==> src/rtl/line_buffer_pkg.sv <==
// line_buffer_pkg
// Shared types and helpers for the line-buffer column feeder.
//   feeder_state_t : row-band sequencer states
//   KER_SIZE_DEF   : default kernel size
//   PAD_DEF        : default zero-padding width per side
//   pad_mask_left  : left-padding slot mask for presented column j
package line_buffer_pkg;

    localparam int KER_SIZE_DEF = 5;
    localparam int PAD_DEF      = (KER_SIZE_DEF - 1) / 2;

    typedef enum logic [1:0] {
        IDLE   = 2'd0,
        LOAD   = 2'd1,
        STREAM = 2'd2,
        FLUSH  = 2'd3
    } feeder_state_t;

    // Slot s still holds left padding after column j is written into slot j:
    // only the top PAD slots start as padding, and each real column written
    // at or above them replaces that padding.
    function automatic int unsigned pad_mask_left(input int unsigned j,
                                                  input int unsigned ker,
                                                  input int unsigned pad);
        int unsigned m;
        m = 0;
        for (int unsigned s = 0; s < ker; s++) begin
            if ((s >= ker - pad) && (s > j)) begin
                m = m | (32'd1 << s);
            end
        end
        return m;
    endfunction

endpackage

==> src/rtl/line_buffer_col_feeder_skid.sv <==
// col_skid_buf
// One-entry skid register between the SRAM read port and the presented
// column register. Upstream cannot be stalled (SRAM data lands one cycle
// after the read strobe), so the feeder only issues a read when space is
// guaranteed; this buffer never sees a push while full and not draining.
//   clk         : clock
//   rstn        : synchronous active-low reset
//   in_valid_i  : SRAM data valid this cycle
//   in_data_i   : SRAM data
//   out_ready_i : consumer takes out_data_o this cycle
//   out_valid_o : data available (skid entry or pass-through)
//   out_data_o  : skid entry if held, otherwise incoming data
//   full_o      : skid entry occupied
module col_skid_buf #(
    parameter int DW = 40
) (
    input  logic          clk,
    input  logic          rstn,
    input  logic          in_valid_i,
    input  logic [DW-1:0] in_data_i,
    input  logic          out_ready_i,
    output logic          out_valid_o,
    output logic [DW-1:0] out_data_o,
    output logic          full_o
);

    logic          full_q;
    logic [DW-1:0] data_q;

    assign out_valid_o = full_q | in_valid_i;
    assign out_data_o  = full_q ? data_q : in_data_i;
    assign full_o      = full_q;

    always_ff @(posedge clk) begin
        if (!rstn) begin
            full_q <= 1'b0;
            data_q <= '0;
        end else if (full_q) begin
            if (out_ready_i) begin
                full_q <= in_valid_i;
                data_q <= in_data_i;
            end
        end else if (in_valid_i && !out_ready_i) begin
            full_q <= 1'b1;
            data_q <= in_data_i;
        end
    end

endmodule

==> src/rtl/line_buffer_col_feeder.sv <==
// line_buffer_col_feeder
// Streams one KER_SIZE-tall pixel column per cycle from a row-band SRAM into
// a KxK window array, appending PAD zero columns at row end, with downstream
// backpressure and per-column slot/padding metadata.
//
// state  | meaning
// IDLE   | waiting for start; init_col_ptr parked at 0
// LOAD   | issuing the W column reads
// STREAM | all reads issued; draining real columns
// FLUSH  | presenting the PAD zero columns; done on last accept
//
// Ports:
//   clk, rstn        : clock, synchronous active-low reset
//   start            : begin a row band (ignored while busy)
//   base_addr        : SRAM address of column 0 (sampled on start)
//   img_width        : columns in the row (sampled on start)
//   out_ready        : downstream accepts the presented column
//   rd_en, rd_addr   : SRAM read strobe / address
//   rd_data          : SRAM data, valid the cycle after rd_en
//   pixel_out        : presented column
//   col_valid        : pixel_out holds a new, unaccepted column
//   col_ptr          : array slot for the presented column
//   init_col_ptr     : array fill count
//   left_pad_mask    : array slots still holding left padding
//   right_pad_mask   : output-window columns that are right padding
//   win_valid        : array output register holds a new window
//   busy, done, err  : status
module line_buffer_col_feeder
    import line_buffer_pkg::*;
#(
    parameter int KER_SIZE = KER_SIZE_DEF,
    parameter int BITWIDTH = 8,
    parameter int AW       = 8,
    parameter int PAD      = (KER_SIZE - 1) / 2
) (
    input  logic                         clk,
    input  logic                         rstn,
    input  logic                         start,
    input  logic [AW-1:0]                base_addr,
    input  logic [AW-1:0]                img_width,
    input  logic                         out_ready,
    output logic                         rd_en,
    output logic [AW-1:0]                rd_addr,
    input  logic [BITWIDTH*KER_SIZE-1:0] rd_data,
    output logic [BITWIDTH*KER_SIZE-1:0] pixel_out,
    output logic                         col_valid,
    output logic [2:0]                   col_ptr,
    output logic [2:0]                   init_col_ptr,
    output logic [KER_SIZE-1:0]          left_pad_mask,
    output logic [KER_SIZE-1:0]          right_pad_mask,
    output logic                         win_valid,
    output logic                         busy,
    output logic                         done,
    output logic                         err
);

    localparam int DW = BITWIDTH * KER_SIZE;
    localparam int CW = AW + 2;
    localparam logic [2:0] PTR_LAST = 3'(KER_SIZE - 1);

    feeder_state_t state_q, state_d;

    logic [AW-1:0]       base_q, width_q;
    logic                prime_q;
    logic                rd_pend_q;
    logic [CW-1:0]       rd_cnt_q, pres_cnt_q, acc_cnt_q;
    logic [DW-1:0]       pix_q;
    logic                col_valid_q;
    logic [2:0]          col_ptr_q, nxt_ptr_q, init_q, nxt_init_q;
    logic [KER_SIZE-1:0] lmask_q, rmask_q;
    logic                win_valid_q, done_q, err_q;

    logic                sk_valid, sk_full;
    logic [DW-1:0]       sk_data;
    logic                acc, slot_free, start_ok, start_bad, rd_en_c;
    logic                present_real, present_flush, last_real_acc, last_acc;
    logic [CW-1:0]       width_c, flush_k;
    logic [1:0]          occ;
    logic [KER_SIZE-1:0] lmask_c, rmask_c;

    col_skid_buf #(.DW(DW)) u_skid (
        .clk         (clk),
        .rstn        (rstn),
        .in_valid_i  (rd_pend_q),
        .in_data_i   (rd_data),
        .out_ready_i (slot_free),
        .out_valid_o (sk_valid),
        .out_data_o  (sk_data),
        .full_o      (sk_full)
    );

    assign width_c   = CW'(width_q);
    assign acc       = col_valid_q & out_ready;
    assign slot_free = ~col_valid_q | acc;
    assign start_ok  = start & (state_q == IDLE) & (img_width >= AW'(KER_SIZE));
    assign start_bad = start & (state_q == IDLE) & (img_width <  AW'(KER_SIZE));

    // Columns that will still be held after this edge (presented + skid +
    // data landing now). A new read lands two edges later into the 2-entry
    // storage (output register + skid), so at most one may remain.
    assign occ     = 2'(col_valid_q) + 2'(sk_full) + 2'(rd_pend_q) - 2'(acc);
    assign rd_en_c = (state_q == LOAD) & ~prime_q & (rd_cnt_q < width_c) & (occ <= 2'd1);

    assign present_real  = slot_free & sk_valid;
    assign present_flush = slot_free & ~sk_valid
                         & ((state_q == STREAM) | (state_q == FLUSH))
                         & (pres_cnt_q >= width_c)
                         & (pres_cnt_q < width_c + CW'(PAD));

    assign last_real_acc = acc & (acc_cnt_q == width_c - CW'(1));
    assign last_acc      = acc & (acc_cnt_q == width_c + CW'(PAD) - CW'(1));

    // Flush index 1..PAD of the column being accepted (meaningful only when
    // the accepted column lies past the real ones).
    assign flush_k = acc_cnt_q - width_c + CW'(1);
    assign lmask_c = KER_SIZE'(pad_mask_left(32'(pres_cnt_q), KER_SIZE, PAD));

    always_comb begin
        rmask_c = '0;
        if (acc_cnt_q >= width_c) begin
            for (int s = 0; s < KER_SIZE; s++) begin
                rmask_c[s] = (CW'(s) + flush_k >= CW'(KER_SIZE));
            end
        end
    end

    always_comb begin
        state_d = state_q;
        case (state_q)
            IDLE:    if (start_ok) state_d = LOAD;
            LOAD:    if (rd_en_c && (rd_cnt_q + CW'(1) == width_c)) state_d = STREAM;
            STREAM:  if (last_real_acc) state_d = FLUSH;
            FLUSH:   if (last_acc) state_d = IDLE;
            default: state_d = IDLE;
        endcase
    end

    always_ff @(posedge clk) begin
        if (!rstn) begin
            state_q <= IDLE;
        end else begin
            state_q <= state_d;
        end
    end

    always_ff @(posedge clk) begin
        if (!rstn) begin
            base_q      <= '0;
            width_q     <= '0;
            prime_q     <= 1'b0;
            rd_pend_q   <= 1'b0;
            rd_cnt_q    <= '0;
            pres_cnt_q  <= '0;
            acc_cnt_q   <= '0;
            pix_q       <= '0;
            col_valid_q <= 1'b0;
            col_ptr_q   <= '0;
            nxt_ptr_q   <= '0;
            init_q      <= '0;
            nxt_init_q  <= '0;
            lmask_q     <= '0;
            rmask_q     <= '0;
            win_valid_q <= 1'b0;
            done_q      <= 1'b0;
            err_q       <= 1'b0;
        end else begin
            err_q       <= start_bad;
            done_q      <= 1'b0;
            win_valid_q <= acc & (init_q == PTR_LAST);
            rd_pend_q   <= rd_en_c;
            // The read issue decision waits one cycle after start so the
            // first strobe lands in the cycle after start is sampled.
            prime_q     <= 1'b0;

            if (start_ok) begin
                base_q     <= base_addr;
                width_q    <= img_width;
                prime_q    <= 1'b1;
                rd_cnt_q   <= '0;
                pres_cnt_q <= '0;
                acc_cnt_q  <= '0;
                nxt_ptr_q  <= '0;
                nxt_init_q <= 3'(PAD);
                rmask_q    <= '0;
            end

            if (rd_en_c) begin
                rd_cnt_q <= rd_cnt_q + CW'(1);
            end

            if (acc) begin
                acc_cnt_q   <= acc_cnt_q + CW'(1);
                rmask_q     <= rmask_c;
                col_valid_q <= 1'b0;
            end

            if (present_real || present_flush) begin
                pix_q       <= present_real ? sk_data : '0;
                lmask_q     <= present_real ? lmask_c : '0;
                col_valid_q <= 1'b1;
                col_ptr_q   <= nxt_ptr_q;
                nxt_ptr_q   <= (nxt_ptr_q == PTR_LAST) ? 3'd0 : nxt_ptr_q + 3'd1;
                init_q      <= nxt_init_q;
                nxt_init_q  <= (nxt_init_q == PTR_LAST) ? PTR_LAST : nxt_init_q + 3'd1;
                pres_cnt_q  <= pres_cnt_q + CW'(1);
            end

            // Parking the fill count at 0 freezes the array output between rows.
            if ((state_q == FLUSH) && last_acc) begin
                done_q <= 1'b1;
                init_q <= '0;
            end
        end
    end

    assign rd_en          = rd_en_c;
    assign rd_addr        = base_q + rd_cnt_q[AW-1:0];
    assign pixel_out      = pix_q;
    assign col_valid      = col_valid_q;
    assign col_ptr        = col_ptr_q;
    assign init_col_ptr   = init_q;
    assign left_pad_mask  = lmask_q;
    assign right_pad_mask = rmask_q;
    assign win_valid      = win_valid_q;
    assign busy           = (state_q != IDLE);
    assign done           = done_q;
    assign err            = err_q;

endmodule

==> config.mk <==
export PLATFORM = ihp-sg13g2
export DESIGN_NAME = line_buffer_col_feeder
export DESIGN_NICKNAME = d
export VERILOG_FILES = /design/src/rtl/line_buffer_pkg.sv /design/src/rtl/line_buffer_col_feeder_skid.sv /design/src/rtl/line_buffer_col_feeder.sv
export SDC_FILE = /design/constraint.sdc
export NUM_CORES = 1
export LEC_CHECK = 0
export BUFFER_PORTS_ARGS = -buffer_cell sg13g2_buf_2
export CAP_MARGIN = 20
export CORE_MARGIN = 20
export CORE_UTILIZATION = 25
export CTS_BUF_LIST = sg13g2_buf_4 sg13g2_buf_8
export DETAILED_ROUTE_END_ITERATION = 8
export GPL_TIMING_DRIVEN = 0
export PLACE_DENSITY = 0.5
export REMOVE_ABC_BUFFERS = 1
export SLEW_MARGIN = 10
export SYNTH_ARGS = -nofsm -noshare
export SYNTH_HDL_FRONTEND = slang
export SYNTH_SLANG_ARGS = --single-unit
==> constraint.sdc <==
create_clock -name clk -period 5.4 [get_ports clk]
set_input_delay 0.81 -clock clk [delete_from_list [all_inputs] [get_ports clk]]
set_output_delay 0.81 -clock clk [all_outputs]
set_load 0.005 [all_outputs]
; ---- Word-level counts from Yosys, hierarchy flattened
; Index checks and enable logic that the tools add are counted.
[totals]
output_inout_bits = 70
ff_bits = 157
wordCells = 137
input_bits = 60
[op_classes]
reduce_logical = 15
mux = 33
bitwise_logic = 22
eq_ne = 14
magnitude_cmp = 14
add_sub_neg = 18
[ops]
columns = operator, count
row1 = $mux W40, 5
row2 = $ge A10 B3 Y1 const B, 5
row3 = $add A10 B1 Y10 const B, 4
row4 = $mux W10, 4
row5 = $mux W5, 5
row6 = $add A2 B10 Y10 const A, 2
row7 = $eq A10 B10 Y1, 2
row8 = $ge A10 B8 Y1, 2
row9 = $mux W3, 6
row10 = $and A1 B1 Y1, 15
row11 = $reduce_bool A2 Y1, 6
row12 = $add A1 B10 Y10 const A, 1
row13 = $add A3 B10 Y10 const A, 1
row14 = $eq A10 B8 Y1, 1
row15 = $gt A2 B10 Y1 const A, 1
row16 = $gt A3 B10 Y1 const A, 1
row17 = $lt A10 B10 Y1, 1
row18 = $lt A10 B8 Y1, 1
row19 = $sub A10 B8 Y10, 1
row20 = $sub A9 B1 Y10 const B, 1
row21 = $add A8 B2 Y9 const B, 1
row22 = $eq A3 B3 Y1 const B, 3
row23 = $sub A8 B1 Y9 const B, 1
row24 = $add A8 B8 Y8, 1
row25 = 24 further kinds, 45

; ---- Depth between registers and ports, before layout
; Gate-level depths: netlist of the first run.
[depth]
depth_word = 8
mapped_depth = 15
ltp_nobuf = 10

; ---- By module
; A second synthesis of the first run with hierarchy kept.
[hier_totals]
hier_cells = 1217
area_unflattened_um2 = 18577.2
[modules_own_cells]
columns = module, cells_per_inst, area_per_inst_um2, seq_area_each_um2, instances
row1 = line_buffer_col_feeder, 989, 13995.8, 5437.8, 1
row2 = col_skid_buf, 228, 4581.4, 2008.5, 1

; ---- Worst setup path before layout of the first run
; Ideal clock, no wire load.
[synth_timing]
path_kind = input port to output port
from = input out_ready
to = output rd_en
n_path_buf = 0
arrival_time_ps = 1469
required_time_ps = 4590
stages = 7
path_slack_ps = 3121
cell_sequence = nand2b_1 o21ai_1 nor4_1 nand2_1 a221oi_1 nor2_1 inv_1
[synth_via]
elab_chain_cells = 4
[synth_rtl]
columns = item, line_no
row1 = from (decl), line_buffer_col_feeder.sv:41  ; input logic out_ready,
row2 = $and A1 B1 Y1, line_buffer_col_feeder.sv:93  ; assign acc = col_valid_q & out_ready;
row3 = $sub A2 B1 Y2, line_buffer_col_feeder.sv:101  ; assign occ = 2'(col_valid_q) + 2'(sk_full) + 2'(rd_pend_q) - 2'(acc);
row4 = $le A2 B1 Y1, line_buffer_col_feeder.sv:102  ; assign rd_en_c = (state_q == LOAD) & ~prime_q & (rd_cnt_q < width_c) & (occ <= 2'd1);
row5 = $and A1 B1 Y1, line_buffer_col_feeder.sv:102
row6 = to (decl), line_buffer_col_feeder.sv:42  ; output logic rd_en,
; Every way passes these cells.

; ---- Worst setup path in the final report of the first run
; Same ends and word-level chain as after synthesis.

==> summary.md, run 1 <==
| Metric | Value |
|---|---|
| Filler cells | `4606` |
| Cell Chain, Critical Path | `buf_2 -> nand2b_1 -> o21ai_1 -> nor4_1 -> nand2_1 -> a221oi_1 -> nor2_1 -> buf_1 -> inv_1 -> buf_2` |
| Crit path kind | `in -> out` |
| Synth Flop Type | `dfrbpq_1` |
| MaxCap Viol Count | `0` |
| Hold depth | `1` |
| Vias in the first global route | `9006` |
| Share of cells above drive strength 1 | `0.1219` |
| Worst-path clk slew | `30 ps` |
| Metal2 Use GR | `0.1377` |
| Worst Path Buf+Inv | `4` |
| Gr ovfl total | `0` |
| Syn Inst Count | `between 1k and 1.5k` |
| Max H-tree Level | `5` |
| Num CTS Buffers | `49` |
| First-pass GRT wire length | `64660 um` |
| Wire per inst | `~29 um` |
| FF+latch count, synth | `152` |
| Metal4 routed WL | `between 500 and 600 um` |
| Failing checks | `max-fanout violations` |
| Syn Std Cell Area | `0.01731 mm2` |
| ANT cells | `0` |
| Synth warn | `1` |
| Clock Tree Buf Depth | `3` |
| Count of clock tree sinks | `around 150` |
| Root buffer cell | `buf_8` |
| Critical path's slowest cell | `o21ai_1` |
| TritonCTS clock tree | `built` |
| GR peak layer | `Metal2` |
| Initial antenna violation count | `0` |
| Port-buffer cells | `126` |
| R2r endpoint | `init_col_ptr[2]` |
| Max-slew headroom | `0.7915` |
| Routability cong. | `0.5347` |
| Largest net degree at the start of global routing | `17` |
| Slew @ Worst Pin | `522.9 ps` |
| Final non-filler cell area | `0.02067 mm2` |
| Sequential cell area fraction in the yosys report | `0.4301` |
| Worst-skew pair later-pin latency | `320 ps` |
| Core area | `0.06749 mm2` |
| Initial Util | `0.2565` |
| FF-to-FF path depth | `12` |
| Fmax | `0.3335 GHz` |
| Metal2 wire length | `21230 um` |
| Final min period | `around 3000 ps` |
| CP delay by family, top | `buffers and inverters` |
| Die Y | `between 300 and 400 um` |
| Critical path launch point type | `input port` |
| DRT Pass-1 Iters | `5` |
| Min Hold Slack | `about 290 ps` |
| Count of hold-fix buffers inserted at cts | `0` |
| Metal3 routed wirelength | `20810 um` |
| Register area | `0.007446 mm2` |
| Final setup vio count | `0` |
| Total power | `2.901 mW` |
| Area delta synth->final | `19.39%` |
| R2R Setup Slk | `roughly 2500 ps` |
| DP Area | `0.01947 mm2` |
| Crit path largest cell delay | `270 ps` |
| Status | `finished with violations` |
| Count of cell types in the netlist | `35` |
| Final Hold Fails | `0` |
| Final critical-path share of the clock period | `0.5552` |
| Hold path startpoint | `init_col_ptr[1]` |
| Worst Hold Class | `reg -> reg` |
| I/O pin count | `130` |
| Critical path capture point type | `output port` |
| Gr usage total | `0.06081` |
| CP Max Fanout | `8` |
| WP data arrival | `2190 ps` |
| Final ANT Viol Nets | `0` |
| DRC | `0` |
| Max-slew violations | `0` |
| DP HPWL | `approximately 33000 um` |
| Setup_tns | `0 ps` |
| Number of setup buffers added after CTS | `0` |
| Die ar. | `0.09190 mm2` |
| Worst vdd ir | `about 1.9 mV` |
| Vias per cell | `5.758` |
| Metal3 Use GR | `0.1081` |
| CTS-repair resized insts | `0` |
| Total routed wirelength | `42590 um` |
| RSZ-0062 raised after global routing | `no` |
| PD cells | `around 140 mW/mm2` |
| LEAKAGE | `2995 nW` |
| Site row count | `68` |
| Area of the multi-input gates | `0.008754 mm2` |
| Metal4 Track Usage GR | `0` |
| CP most frequent cell | `buf_2` |
| Setup Skew | `10.19 ps` |
| Die Wd | `303.2 um` |
| Synth Area per Inst | `~15 um2` |
| R2R Path Start | `width_q[1]` |
| Worst Path Required | `4590 ps` |
| # Taps | `0` |
| WHS Endpoint | `win_valid` |
| Vias | `8504` |
| Nets | `approximately 1.5k` |
| Max-fanout violation count | `1` |
| DRT iter0 DRCs | `367` |
==> worst reg2reg max path, stage by stage (launching register included) <==
cell,delay [ps]
dfrbpq_1,220
buf_1,180
buf_1,200
nor3_2,190
and2_1,190
a221oi_1,90
nand2b_1,240
a21o_1,170
a221oi_1,220
xor2_1,180
nand4_1,390
o21ai_1,440
a21oi_1,90
==> worst max-delay path by stage <==
| stage | depth (start not counted) | endpoint | from |
|---|---|---|---|
| CTS | 12 | init_col_ptr[2] | width_q[1] |
| finish | 10 | rd_en | out_ready |
| detailed placement | 10 | rd_en | out_ready |
| global placement | 5 | col_ptr[1] | u_skid.full_o |
| floorplan | 4 | u_skid.data_q[0] | out_ready |
| global route | 12 | init_col_ptr[2] | width_q[1] |
==> metal layers <==
layer,vias to the layer above,part of all wire
Metal1,4542,-
Metal2,3865,0.50
Metal4,0,0.013
Metal5,-,0
Metal3,97,0.49
==> power by group <==
group          internal, mW  switching, mW
Combinational         0.106          0.162
Clock                 0.668          0.382
Sequential             1.57         0.0141
Total                  2.34          0.558
==> cell usage in the layout (no fill, tap or decap), types with 65 or more instances in the layout <==
master	instances
nand2_1	95
buf_2	126
tiehi	152
a21oi_1	112
nand3_1	65
dfrbpq_1	152
buf_1	114
mux2_1	92
o21ai_1	75
nor2_1	70
==> cells by family after synthesis <==
family	Yosys count	share of synthesized area
multiplexers	92	0.09642
flip-flops	152	0.4301
AND/OR/NAND/NOR	466	0.2366
buffers and inverters	143	0.06341
XOR/XNOR	41	0.03438
other	2	0.0008384
AO/OA/AOI/OAI	242	0.1382
==> sequential cells by signal, indices dropped and copies added, names as in the netlist, 2 cells and up <==
name and flops:
nxt_init_q 3, state_q 2, width_q 8, rd_cnt_q 8, col_ptr 3, init_col_ptr 3
acc_cnt_q 10, right_pad_mask 5, pixel_out 40, u_skid.data_q 40, nxt_ptr_q 3, pres_cnt_q 10
base_q 8, left_pad_mask 2
==> synth_stat cells (10+ instances only) <==
| cell | instances | area [um2] |
|---|---|---|
| xnor2_1 | 31 | 450.0 |
| a21o_1 | 18 | 228.6 |
| a22oi_1 | 19 | 206.1 |
| nand4_1 | 15 | 163.3 |
| inv_1 | 32 | 174.2 |
| nand2b_1 | 64 | 580.6 |
| buf_1 | 92 | 667.7 |
| nor2_1 | 70 | 508.0 |
| a221oi_1 | 18 | 261.3 |
| mux2_1 | 92 | 1669 |
| o21ai_1 | 75 | 680.4 |
| nor4_1 | 14 | 152.4 |
| a21oi_1 | 112 | 1016 |
| or2_1 | 11 | 99.79 |
| nor3_1 | 20 | 181.4 |
| dfrbpq_1 | 152 | 7446 |
| and2_1 | 64 | 580.6 |
| xor2_1 | 10 | 145.2 |
| buf_2 | 11 | 99.79 |
| nor2b_1 | 22 | 199.6 |
| nand2_1 | 95 | 689.5 |
| nand3_1 | 65 | 589.7 |
==> per-stage QoR <==
step	std cells	util	worst slack (ps)
after CTS	1477	0.3063	2393
after global routing	1477	0.3063	2151
after global placement	1306	0.2762	890.7
after detailed placement	1420	0.2885	2402
final	1477	0.3063	2402
after floorplan	1180	-	2381
==> cell type report <==
cell class	instances	share of cell area
Clock buffer	49	0.05592
Clock inverter	8	0.002107
Inverter	32	0.008427
Multi-Input combinational cell	841	0.4235
Sequential cell	152	0.3603
Tie cell	155	0.05442
Timing Repair Buffer	240	0.09533
No activity file was read; power rests on OpenSTA's default activity.
==> inputs of run 2 (changes only) <==
Settings changed: ABC_AREA set to 1, PLACE_DENSITY 0.5 to 0.51.
Clock period 5.4 ns to 2.6 ns, I/O delays scaled along.
==> summary.md, run 2 <==
| Metric | Value |
|---|---|
| DP Area | `0.01815 mm2 (-6.8%)` |
| Syn Inst Count | `1164 (+2.3%)` |
| Count of cell types in the netlist | `31 (-11%)` |
| Syn Std Cell Area | `0.01591 mm2 (-8.1%)` |
| Core area | `0.06287 mm2 (-6.8%)` |
| Worst vdd ir | `4.942 mV (+170%)` |
| Pre-CTS setup slack | `-194.8 ps (-2596 ps)` |
| Max H-tree Level | `5 (unchanged)` |
| Die Y | `292.2 um (-3.6%)` |
| DP HPWL | `29650 um (-11%)` |
| Worst Path Required | `2790 ps (-1800 ps)` |
| Gr usage total | `0.05874 (-0.002072)` |
| Setup Skew | `8.618 ps (-1.572 ps)` |
| DRT iter0 DRCs | `343 (-6.5%)` |
| Vias in the first global route | `8355 (-7.2%)` |
| Die ar. | `0.08541 mm2 (-7.1%)` |
| Die Wd | `292.2 um (-3.6%)` |
| Slew @ Worst Pin | `286.7 ps (-236.2 ps)` |
| Max-fanout violation count | `1 (unchanged)` |
| Worst-path clk slew | `30 ps (about the same)` |
| Top post-synthesis cells by area | `dfrbpq_1 47%, nand2_1 11%, a21oi_1 8.7%` |
| Clock Tree Buf Depth | `3 (unchanged)` |
| Nets | `1566 (+2.3%)` |
| Vias per cell | `5.269 (-8.5%)` |
| ANT cells | `0 (unchanged)` |
| Synth Area per Inst | `13.67 um2 (-10%)` |
| Synth warn | `1 (unchanged)` |
| Initial antenna violation count | `0 (unchanged)` |
| Commonest non-fill, non-tap cell in the layout | `nand2_1` |
| Num CTS Buffers | `49 (unchanged)` |
| Cell taking the most area after synthesis | `dfrbpq_1` |
| Site row count | `66 (-2.9%)` |
| Setup_tns | `0 ps (unchanged)` |
| Metal3 routed wirelength | `18190 um (-13%)` |
| Setup WS post-layout | `284.5 ps (-2117 ps)` |
| RSZ-0062 raised after global routing | `no` |
| # Taps | `0 (unchanged)` |
| Initial Util | `0.2530 (-0.003517)` |
| Final core occ | `0.3085 (+0.002216)` |
| First-pass GRT wire length | `56910 um (-12%)` |
| Status | `finished with violations` |
| WP data arrival | `2510 ps (+320 ps)` |
| Gr ovfl total | `0 (unchanged)` |
| Vias | `7966 (-6.3%)` |
| MaxCap Viol Count | `0 (unchanged)` |
| Synth Flop Type | `dfrbpq_1` |
| Filler cells | `4308 (-6.5%)` |
| I/O pin count | `130 (unchanged)` |
| Area delta synth->final | `21.92%` |
| Total routed wirelength | `37460 um (-12%)` |
| Most frequent cells in the layout | `245 x nand2_1, 153 x a21oi_1, 152 x tiehi` |
| Failing checks | `max-fanout violations` |
| Critical path launch point type | `register` |
| Largest net degree at the start of global routing | `17 (unchanged)` |
| LEAKAGE | `2774 nW (-7.4%)` |
| FF+latch count, synth | `152 (unchanged)` |
| Yosys top cell area share | `0.4681 (+0.03802)` |
| Total power | `6.267 mW (+120%)` |
| Final non-filler cell area | `0.01939 mm2 (-6.2%)` |
| CP most frequent cell | `nand2_2` |
| Routability cong. | `0.5310 (-0.69%)` |
| Final Hold Fails | `0 (unchanged)` |
| Final ANT Viol Nets | `0 (unchanged)` |
| Sequential cell area fraction in the yosys report | `0.4681 (+0.03802)` |
| Max-slew violations | `0 (unchanged)` |
| TritonCTS clock tree | `built` |
| Root buffer cell | `buf_8` |
| Worst-skew pair later-pin latency | `320 ps (about the same)` |
| Share of cells above drive strength 1 | `0.1369 (+0.01504)` |
| Final critical-path share of the clock period | `0.8906` |
| Worst Hold Class | `reg -> reg` |
| DRC | `0 (unchanged)` |
| Final min period | `2315 ps` |
| Crit path kind | `reg -> reg` |
| Metal2 wire length | `19040 um (-10%)` |
| Fmax | `between 0.4 and 0.5 GHz` |
| Critical path capture point type | `register` |
| Max-slew headroom | `0.8857 (+0.09419)` |
| CP Max Fanout | `7 (-1)` |
| Final setup vio count | `0 (unchanged)` |
| DRT Pass-1 Iters | `4 (-1)` |
| Crit path largest cell delay | `270 ps (about the same)` |
| Count of clock tree sinks | `152 (unchanged)` |
| Critical path's slowest cell | `nand4_1` |
| Metal4 routed WL | `238 um (-57%)` |
| Number of setup buffers added after CTS | `0 (unchanged)` |
| Count of hold-fix buffers inserted at cts | `0 (unchanged)` |
| Port-buffer cells | `126 (unchanged)` |
| Wire per inst | `24.78 um (-14%)` |
| Synth cell count leaders | `246 x nand2_1, 153 x a21oi_1, 152 x dfrbpq_1` |
| Most common cell in the netlist | `nand2_1` |
| PD cells | `323.1 mW/mm2 (+130%)` |
| Cell Chain, Critical Path | `xor2_1 -> nand2_2 -> o21ai_1 -> nand2_2 -> nand2_2 -> nand2_2 -> nand2_2 -> nand2_2 -> nand2_2 -> nand2_2 -> nand2_2 -> xor2_1 -> nand3_1 -> nand2_1 -> nand2_2 -> nor2b_2 -> nand4_1 -> nand2_2 -> nor2_1` |
## run 2: cell families (layout without fill, tap and decap cells)
kind of cell | count (synthesis) | in the layout | synth area share
other | 2 | 155 | 0.0009125
AO/OA/AOI/OAI | 314 | 314 | 0.1820
flip-flops | 152 | 152 | 0.4681
buffers and inverters | 204 | 399 | 0.08441
AND/OR/NAND/NOR | 437 | 437 | 0.2143
XOR/XNOR | 55 | 55 | 0.05019
## run 2: cell type report
type	instances	area [um2]	area share
Sequential cell	152	7452	0.3842
Inverter	134	738.5	0.03808
Clock buffer	49	1156	0.05959
Tie cell	155	1125	0.05800
Clock inverter	8	43.55	0.002245
Multi-Input combinational cell	806	7111	0.3666
Timing Repair Buffer	208	1769	0.09122
## run 2: worst paths after layout
path,startpoint,end,slack (ps),depth (start not counted)
min,init_col_ptr[0],win_valid,270,1
max,width_q[1],init_col_ptr[1],280,19
max reg2reg,width_q[1],init_col_ptr[1],280,19
min reg2reg,init_col_ptr[0],win_valid,270,1
## run 2: metal layers
layer,share of wire,track usage,up-vias
Metal5,0,0,-
Metal3,0.49,0.1045,56
Metal2,0.51,0.1329,3494
Metal4,0.0064,0,0
Metal1,-,-,4416
## run 2: repair_timing
item | in CTS | in global routing
gates resized for setup | 6 | 11
pin swaps | 0 | 0
endpoints found under the setup margin | 23 | 58
endpoints found under the hold margin | 0 | 0
## run 2: critical path: cells and delay by family (launching register included)
family	cells	cell delay, ps
AND/OR/NAND/NOR	16	1340
XOR/XNOR	2	450
flip-flops	1	240
AO/OA/AOI/OAI	1	160
## run 2: power breakdown
| part | internal (mW) | total [mW] | switching (mW) |
|---|---|---|---|
| logic | 0.268 | 0.734 | 0.466 |
| clock network | 1.39 | 2.17 | 0.784 |
| registers | 3.30 | 3.36 | 0.0560 |
## run 2: through the flow
step                      hold slack, ps  instances
after floorplan                    257.0       1247
after global placement             264.9       1373
after detailed placement           268.3       1455
after CTS                          247.1       1512
after global routing               238.7       1512
final                              269.7       1512
==> inputs of run 3 (changes only) <==
Settings changed: BUFFER_PORTS_ARGS -buffer_cell sg13g2_buf_2 to -buffer_cell sg13g2_buf_1.
==> summary.md, run 3 (synthesis gave the netlist of run 2 again) <==
| Metric | Value |
|---|---|
| Final non-filler cell area | `0.01922 mm2 (-0.90%)` |
| Initial Util | `0.2530 (unchanged)` |
| Critical path capture point type | `register` |
| I/O pin count | `130 (unchanged)` |
| Gr usage total | `0.05904 (+0.0003014)` |
| Commonest non-fill, non-tap cell in the layout | `nand2_1` |
| Crit path kind | `reg -> reg` |
| Power Internal | `4.939 mW (-0.39%)` |
| Net Sw Frac | `0.2090 (+0.0005570)` |
| Setup WS post-layout | `279.8 ps (-4.722 ps)` |
| Slew @ Worst Pin | `299.8 ps (+13.08 ps)` |
| Failing checks | `max-fanout violations` |
| Vias in the first global route | `8376 (+0.25%)` |
| Port-buffer cells | `126 (unchanged)` |
| CP Max Fanout | `8 (+1)` |
| Clock power share | `0.347 (about the same)` |
| Count of clock tree sinks | `152 (unchanged)` |
| Num CTS Buffers | `49 (unchanged)` |
| Max-slew headroom | `0.8804 (-0.005218)` |
| RSZ-0062 raised after global routing | `no` |
| Share of cells above drive strength 1 | `0.05468 (-0.08223)` |
| PD cells | `325.0 mW/mm2 (+0.58%)` |
| Gr ovfl total | `0 (unchanged)` |
| Power share of the sequential group | `0.537 (about the same)` |
| Pre-CTS setup slack | `-378.9 ps (-184.1 ps)` |
| Combinational Power Share | `0.115 (-0.002)` |
| Die ar. | `0.08541 mm2 (unchanged)` |
| Vias | `8079 (+1.4%)` |
| Worst Path Required | `2790 ps (about the same)` |
| # Taps | `0 (unchanged)` |
| DP HPWL | `29840 um (+0.63%)` |
| Worst-path clk slew | `30 ps (about the same)` |
| Worst Hold Class | `reg -> reg` |
| Total routed wirelength | `37620 um (+0.43%)` |
| Final critical-path share of the clock period | `0.8924 (+0.001816)` |
| Nets | `1572 (+0.38%)` |
| Worst-skew pair later-pin latency | `320 ps (about the same)` |
| Area delta synth->final | `20.83%` |
| Setup_tns | `0 ps (unchanged)` |
| DRC | `0 (unchanged)` |
| DP Area | `0.01794 mm2 (-1.2%)` |
| Routability cong. | `0.5302 (-0.15%)` |
| Worst vdd ir | `5.933 mV (+20%)` |
| Final Hold Fails | `0 (unchanged)` |
| Largest net degree at the start of global routing | `17 (unchanged)` |
| Status | `finished with violations` |
| Site row count | `66 (unchanged)` |
| Clock Tree Buf Depth | `3 (unchanged)` |
| Vias per cell | `5.322 (+1.0%)` |
| DRT iter0 DRCs | `321 (-6.4%)` |
| Total power | `6.247 mW (-0.32%)` |
| WP data arrival | `2510 ps (about the same)` |
| Die Y | `292.2 um (unchanged)` |
| Final ANT Viol Nets | `0 (unchanged)` |
| Fmax | `0.4310 GHz (-0.20%)` |
| ANT cells | `0 (unchanged)` |
| Initial antenna violation count | `0 (unchanged)` |
| Most frequent cells in the layout | `245 x nand2_1, 205 x buf_1, 153 x a21oi_1` |
| Final min period | `2320 ps (+4.722 ps)` |
| Min Hold Slack | `266.3 ps (-3.470 ps)` |
| Root buffer cell | `buf_8` |
| Core area | `0.06287 mm2 (unchanged)` |
| DRT Pass-1 Iters | `4 (unchanged)` |
| TritonCTS clock tree | `built` |
| MaxCap Viol Count | `0 (unchanged)` |
| First-pass GRT wire length | `57460 um (+0.98%)` |
| Die Wd | `292.2 um (unchanged)` |
| Critical path launch point type | `register` |
| LEAKAGE | `2772 nW (about the same)` |
| Final setup vio count | `0 (unchanged)` |
| Switch Pwr | `1.306 mW (about the same)` |
| Max-slew violations | `0 (unchanged)` |
| Setup Skew | `8.097 ps (-0.5204 ps)` |
| Max H-tree Level | `5 (unchanged)` |
| Max-fanout violation count | `1 (unchanged)` |
| Wire per inst | `24.79 um (about the same)` |
run 3: cell count changes in the layout (fill, tap and decap cells not counted):
cell	previous run	this run
buf_1	74	205
buf_2	131	5
buf_4	3	4
nor2_2	2	3
nor2_1	93	92
run 3: worst paths after layout:
kind,startpoint,cells after the start,endpoint,slack (ps)
setup / recovery,width_q[2],24,pixel_out[23],280
hold / removal,init_col_ptr[0],1,win_valid,270
setup reg to reg,width_q[2],24,pixel_out[23],280
hold reg to reg,init_col_ptr[0],1,win_valid,270
run 3: layout make-up:
cell class / instances / area (um2)
clock buffers: 49 / 1156
clock inverters: 8 / 43.55
fillers: 4350 / 43650
inverters: 134 / 738.5
multi-input cells: 806 / 7114
flip-flops and latches: 152 / 7452
tie cells: 155 / 1125
repair buffers: 214 / 1591
run 3: what timing repair did:
item	4_1_cts	5_1_grt
setup buffers	0	4
resized for setup	11	9
endpoints found under the setup margin	48	47
hold buffers	0	0
run 3: power by group through the flow:
stage / Clock [mW] / Combinational [mW] / Sequential (mW)
floorplan: 0 / 0.447 / 3.37
global placement: 0 / 0.693 / 3.38
detailed placement: 0 / 0.717 / 3.38
CTS: 2.21 / 0.725 / 3.36
global route: 2.33 / 0.827 / 3.36
finish: 2.17 / 0.721 / 3.36
run 3: metrics by stage:
stage | std cells | utilization
after global placement | 1373 | 0.2756
final | 1518 | 0.3057
after global routing | 1518 | 0.3057
after detailed placement | 1457 | 0.2853
after CTS | 1514 | 0.3048
after floorplan | 1247 | -
run 3: critical path, cell delays in order (launching register included):
cell and delay, ps:
dfrbpq_2 230, nand2_2 90, nor2_2 80, inv_1 40, nor2_1 90, inv_1 50
nor2_1 90, inv_1 60, nor2_2 70, xnor2_1 110, inv_1 50, a22oi_1 70
o21ai_1 60, nand3_1 50, nand4_1 110, nand2_1 50, buf_1 110, buf_2 140
buf_4 140, inv_2 60, buf_4 110, buf_2 110, buf_4 110, nand2_1 40
a21oi_1 50
run 3: metal layers:
metal   vias to the layer above  wire, um  GRT usage
Metal5                        -         0          0
Metal1                     4438         -          -
Metal3                       57     18260     0.1041
Metal2                     3584     18950     0.1348
Metal4                        0       419          0
